===== src/rtl/fifo_rd_stream.sv =====
// fifo_rd_stream: credit-based drain of a 1-cycle-latency FIFO read port into a first-word-fall-through valid/ready stream.
// Optional word counter enabled by defining WORD_COUNT_EN.
module fifo_rd_stream #(
  parameter int DATA_WIDTH = 8,
  parameter int BUF_DEPTH = 2,
  parameter int CNT_WIDTH = 16,
  localparam int AW = $clog2(BUF_DEPTH),
  localparam int LW = AW + 1
) (
  input  logic                  rd_clk,
  input  logic                  reset,
  input  logic                  fifo_empty,
  input  logic                  fifo_valid,
  input  logic [DATA_WIDTH-1:0] fifo_r_data,
  output logic                  fifo_rd_en,
  output logic                  m_valid,
  input  logic                  m_ready,
  output logic [DATA_WIDTH-1:0] m_data,
  output logic [LW-1:0]         buf_level,
  output logic                  overrun_err
`ifdef WORD_COUNT_EN
  ,
  output logic [CNT_WIDTH-1:0]  word_count
`endif
);
  if (BUF_DEPTH < 2 || BUF_DEPTH > 8 || (BUF_DEPTH & (BUF_DEPTH - 1)) != 0 || CNT_WIDTH < 1)
    $error("fifo_rd_stream: BUF_DEPTH must be a power of two in 2..8 and CNT_WIDTH >= 1");
  logic [DATA_WIDTH-1:0] mem [BUF_DEPTH];
  logic [AW-1:0] head, tail;
  logic inflight, push, pop, full;
  logic [LW:0] need;
  assign m_valid = buf_level != '0;
  assign m_data = mem[head];
  assign pop = m_valid && m_ready;
  assign full = buf_level == LW'(BUF_DEPTH);
  // Only a solicited word is accepted; with a full buffer it needs a same-cycle pop to land.
  assign push = fifo_valid && inflight && (!full || pop);
  // A read is issued only if the word it returns is guaranteed a slot next cycle.
  assign need = {1'b0, buf_level} + (LW+1)'(inflight) + (LW+1)'(!pop);
  assign fifo_rd_en = !reset && !fifo_empty && need <= (LW+1)'(BUF_DEPTH);
  always_ff @(posedge rd_clk) begin
    if (reset) begin
      buf_level <= '0;
      head <= '0;
      tail <= '0;
      inflight <= 1'b0;
      overrun_err <= 1'b0;
    end else begin
      inflight <= fifo_rd_en;
      head <= head + AW'(pop);
      tail <= tail + AW'(push);
      buf_level <= buf_level + LW'(push) - LW'(pop);
      overrun_err <= overrun_err || (fifo_valid && full && !pop);
    end
  end
  always_ff @(posedge rd_clk)
    if (push && !reset) mem[tail] <= fifo_r_data;
`ifdef WORD_COUNT_EN
  always_ff @(posedge rd_clk)
    if (reset) word_count <= '0;
    else if (pop) word_count <= word_count + 1'b1;
`endif
endmodule


===== config.mk =====
export PLATFORM = asap7
export DESIGN_NAME = fifo_rd_stream
export DESIGN_NICKNAME = d
export VERILOG_FILES = /design/src/rtl/fifo_rd_stream.sv
export SDC_FILE = /design/constraint.sdc
export NUM_CORES = 1
export LEC_CHECK = 0
export ABC_AREA = 1
export BUFFER_PORTS_ARGS = -buffer_cell BUFx4_ASAP7_75t_R
export CORE_MARGIN = 1
export CORE_UTILIZATION = 44
export CORNER = BC
export CTS_CLUSTER_SIZE = 20
export DETAILED_ROUTE_END_ITERATION = 8
export PLACE_DENSITY = 0.74
export SLEW_MARGIN = 20
export SYNTH_ARGS = -nofsm -noshare
export SYNTH_HDL_FRONTEND = slang
export SYNTH_SLANG_ARGS = --single-unit

===== constraint.sdc =====
# times in ps, capacitances in fF
create_clock -name rd_clk -period 202 [get_ports rd_clk]
set_input_delay 10.1 -clock rd_clk [delete_from_list [all_inputs] [get_ports rd_clk]]
set_output_delay 10.1 -clock rd_clk [all_outputs]
set_load 1 [all_outputs]

## Word level (Yosys, flattened, before mapping)

Memory sizes are Yosys's and may differ from the RTL's. A register that Yosys moved wholly into a read port is not among the register bits.
Cells that the tools add are included.

| cells by class | value |
|---|---|
| add/subtract/negate cells | 6 |
| magnitude comparators | 1 |
| eq/ne operators | 1 |
| mux-type cells | 3 |
| reductions and logical operators | 15 |

Operators by type and width:

| cell | number |
|---|---|
| 1-bit logical AND | 8 |
| 1-bit logical NOT | 4 |
| 2-bit by 1-bit adder with 3-bit output | 1 |
| 3-bit by 1-bit adder with 3-bit output | 1 |
| 3-bit by 2-bit less-or-equal comparator with 1-bit output (second input constant) | 1 |
| 1-bit two-way mux | 3 |
| 1-bit adder | 2 |
| 2-bit by 1-bit adder with 2-bit output | 1 |
| 2-bit == test (second input constant) | 1 |
| 1-bit logical OR | 2 |
| 2-bit nonzero test | 1 |
| 2-bit by 1-bit subtractor with 2-bit output | 1 |

| word-level totals | value |
|---|---|
| register bits after elaboration | 6 |
| memory bits (writable) | 16 |
| input bits | 13 |
| output and inout bits | 13 |
| word-level logic and storage cells | 32 |
| memories | 1 |

Memories:

| memory | depth | bits a word | rd ports | clocked after Yosys merged registers in | wr ports | line | text |
|---|---|---|---|---|---|---|---|
| mem | 2 | 8 | 1 | 1 | 1 | 28 | `logic [DATA_WIDTH-1:0] mem [BUF_DEPTH];` |

## Logic depth before layout (Yosys ltp)

| depth | value |
|---|---|
| depth in word-level cells | 7 |
| mapped depth | 8 |

## Worst setup path before layout

Ideal clock, no wire load.

| path | value |
|---|---|
| kind | flip-flop to flip-flop |
| from | reg buf_level[1] |
| to | mem mem[1][1] |
| arrival time | 157.0 ps |
| data required time | 190.8 ps |
| slack | 33.8 ps |
| cell stages (with the launch flop) | 9 |
| path through | DFFHQNx1 > INVx5 > NAND2x2 > OAI21x1 > OR3x1 > BUFx6f > BUFx12f > NOR2x2 > AOI21x1 |

| between the ends | value |
|---|---|
| word-level cells in the longest chain between the ends | 7 |

Ends and longest elaborated chain:

| item | line | text |
|---|---|---|
| start: declaration | 19 | `output logic [LW-1:0] buf_level,` |
| start signal: assignment | 52 | `buf_level <= buf_level + LW'(push) - LW'(pop);` |
| 2-bit == test / 2-bit nonzero test (equally long branches) | 35, 32 |  |
| 1-bit logical NOT / 1-bit logical AND (equally long branches) | 37, 34 |  |
| 1-bit logical OR * | 37 | `assign push = fifo_valid && inflight && (!full \|\| pop);` |
| 1-bit logical AND * | 37 |  |
| 1-bit logical AND * | 57 | `if (push && !reset) mem[tail] <= fifo_r_data;` |
| 1-bit two-way mux * | 57 |  |
| 1-bit two-way mux (implied by the code) * | 57 |  |
| end: declaration | 28 |  |

Mark *: on every way between the ends. The rest lies on a longest branch, timed or not.

==> metrics <==
# clock sinks 22; most frequent cells in the layout 25 x BUFx4, 23 x NOR2x1, 21 x DFFHQNx1, 19 x AOI21x1, 17 x INVx1; clock buffer count from CTS 3; gp weighted congestion 0.491; syn_area_per_cell 0.133 um2; Clk Latency, worst-skew pair 36 ps; Die X-Extent 8.08 um; wire per inst 1.13 um; cell family with most CP delay flip-flops; drt total wl 229 um; WHS 1.65 ps; Worst-Margin Slew 110 ps; crit-path cells NOR2x1, AO21x1, BUFx4; Crit path depth 3; Detail Route Antenna Nets 0; most common cell after layout, fill and taps aside BUFx4; critical path startpoint category flop; Row Count 22; syn nets 135; Period minus WS final 192 ps; cell count after synthesis 122; Slew Viols, Final 0; gr usage total 0.0490; Arr. time, crit path 182 ps; internal power 0.404 mW; DRT iter0 DRCs 20; Area contributors post-synth DFFHQNx1 39%, AOI21x1 14%, NOR2x1 12%; gr ovfl total 0; Critical Path Fanout Max 17; CTS Buffer Depth 2; clock power share 0.126; final worst slack 10.1 ps; Max Cap Viol 0; dpl ws 24.4 ps; vias in the first global route 1078; Reg power frac 0.479; FF-to-FF Start buf_level[1]$_SDFF_PP0_; CTS tree built; status completed; via/cell ratio 5.07; share of layout cells above drive strength 1 0.390; Root Driver BUFx2; global-route wire length before repair 423 um; RSZ-0062 raised after global routing no; FF-to-FF path depth 7; slowest stage delay, CP 85 ps; Achievable Freq 5210 MHz; final net count 173; diode count 0; R2R Path End mem[1][4]$_DFFE_PP_; Hold EP mem[1][1]$_DFFE_PP_; worst hold path class input port to flop; via count 1029; synthesized area 16.3 um2; Synth-to-Final Area Change 26.1%; Hold Crit Depth 4; setup TNS 0 ps; synth unique cells 19; switching pwr 0.192 mW; Initial Util 0.453; Die Y 8.08 um; Residual DRC 0; Final Setup Violations 0; slowest stage cell, crit path DFFHQNx1; largest net degree at the start of global routing 18; Sw Share 0.322; maximum VDD drop 7.46 mV; DRT Pass-1 Iters 2; Max H-tree Level 1; Cell Area, Placed 19.4 um2; Pwr Total 0.595 mW; FF+latch count, synth 22; CP bufs+invs 1; skew final 3.35 ps; Tcrit/Tclk final 0.950; clock slew at reported path FFs 29 ps; die area 65.3 um2; Max-slew headroom 0.656; Yosys top cell by area DFFHQNx1; crit path kind flop to output pin; area fraction of the dominant cell type after synthesis 0.394; IO buf count 25; final instance area 20.5 um2; Pwr Density 29000 mW/mm2; YS warnings 1; combinational power share 0.394; Fin. Hold Viols 0; Core Area 35.9 um2; Leak 12.0 nW; CP endpoint kind output pin; min-delay src fifo_r_data[1]; sequential area share after synthesis 0.394; setup slack, reg-to-reg 23 ps; dpl hpwl 190 um; Worst EP required 192 ps; Crit. Startpoint head$_SDFF_PP0_; I/O pins 26
## metrics by stage
stage                     std cells   util
after floorplan                 122      -
after global placement          188  0.541
after detailed placement        188  0.541
after CTS                       202  0.569
after global routing            203  0.572
final                           203  0.572
## flip-flops by register name, summed over array words and instances (netlist names)
name and flops:
mem 16, buf_level 2, head 1, inflight 1, overrun_err 1, tail 1
## repair_timing
| action | CTS | global route |
|---|---|---|
| hold endpoints to repair | 18 | 0 |
| setup buffers | 0 | 1 |
| hold buffers | 10 | 0 |
| resized for setup | 1 | 0 |
| endpoints found under the setup margin | 1 | 1 |
## cells by family after synthesis
logic type | synth area share
and+or+nand+nor | 0.247
DFF | 0.394
buffers and inverters | 0.111
xor gates and xnor gates | 0.00985
AOI/OAI and AO/OA | 0.238
## power groups by stage
stage	Combinational, mW	Clock (mW)	Sequential (mW)
after detailed placement	0.228	0	0.296
final	0.235	0.0753	0.285
after CTS	0.233	0.0776	0.289
after global routing	0.248	0.0812	0.289
after global placement	0.225	0	0.295
after floorplan	0.152	0	0.283
## how the worst max path moves through the flow
| stage | end |
|---|---|
| 4_1_cts | fifo_rd_en |
| 6_report | m_data[0] |
| 3_5_place_dp | mem[1][4]$_DFFE_PP_ |
| 3_3_place_gp | mem[1][0]$_DFFE_PP_ |
| 2_1_floorplan | mem[1][1]$_DFFE_PP_ |
| 5_1_grt | m_data[0] |
## cells in the mapped netlist, drive strengths merged
library cell and number:
NOR2 29, DFFHQN 22, AOI21 19, INV 18
AO21 8, BUF 6, OA21 6, NAND2 4
OAI21 3, OR3 3, AND2 1, AND4 1
NOR3 1, XOR2 1
## worst min-delay path: cells and delay by family
kind	cells	cell delay (ps)
compound gates	1	5
buf+inv	2	29
simple gates	1	7
## layout make-up
class / instances / area (um2)
clock buffer: 3 / 0.219
inverter: 18 / 0.846
tap: 44 / 1.28
sequential: 22 / 6.43
multi-input combinational: 76 / 8.06
fill: 195 / 15.4
clock inverter: 1 / 0.0729
timing repair buffer: 39 / 3.63
## metal layers
layer	vias to the layer above	wire, um	global-route usage
M1	457	-	-
M2	508	95	0.102
M3	51	105	0.0956
M4	13	17	0.0214
M5	0	10	0.0205
M6	0	0	0
M7	-	0	0
No activity file was read; power rests on OpenSTA's default activity.
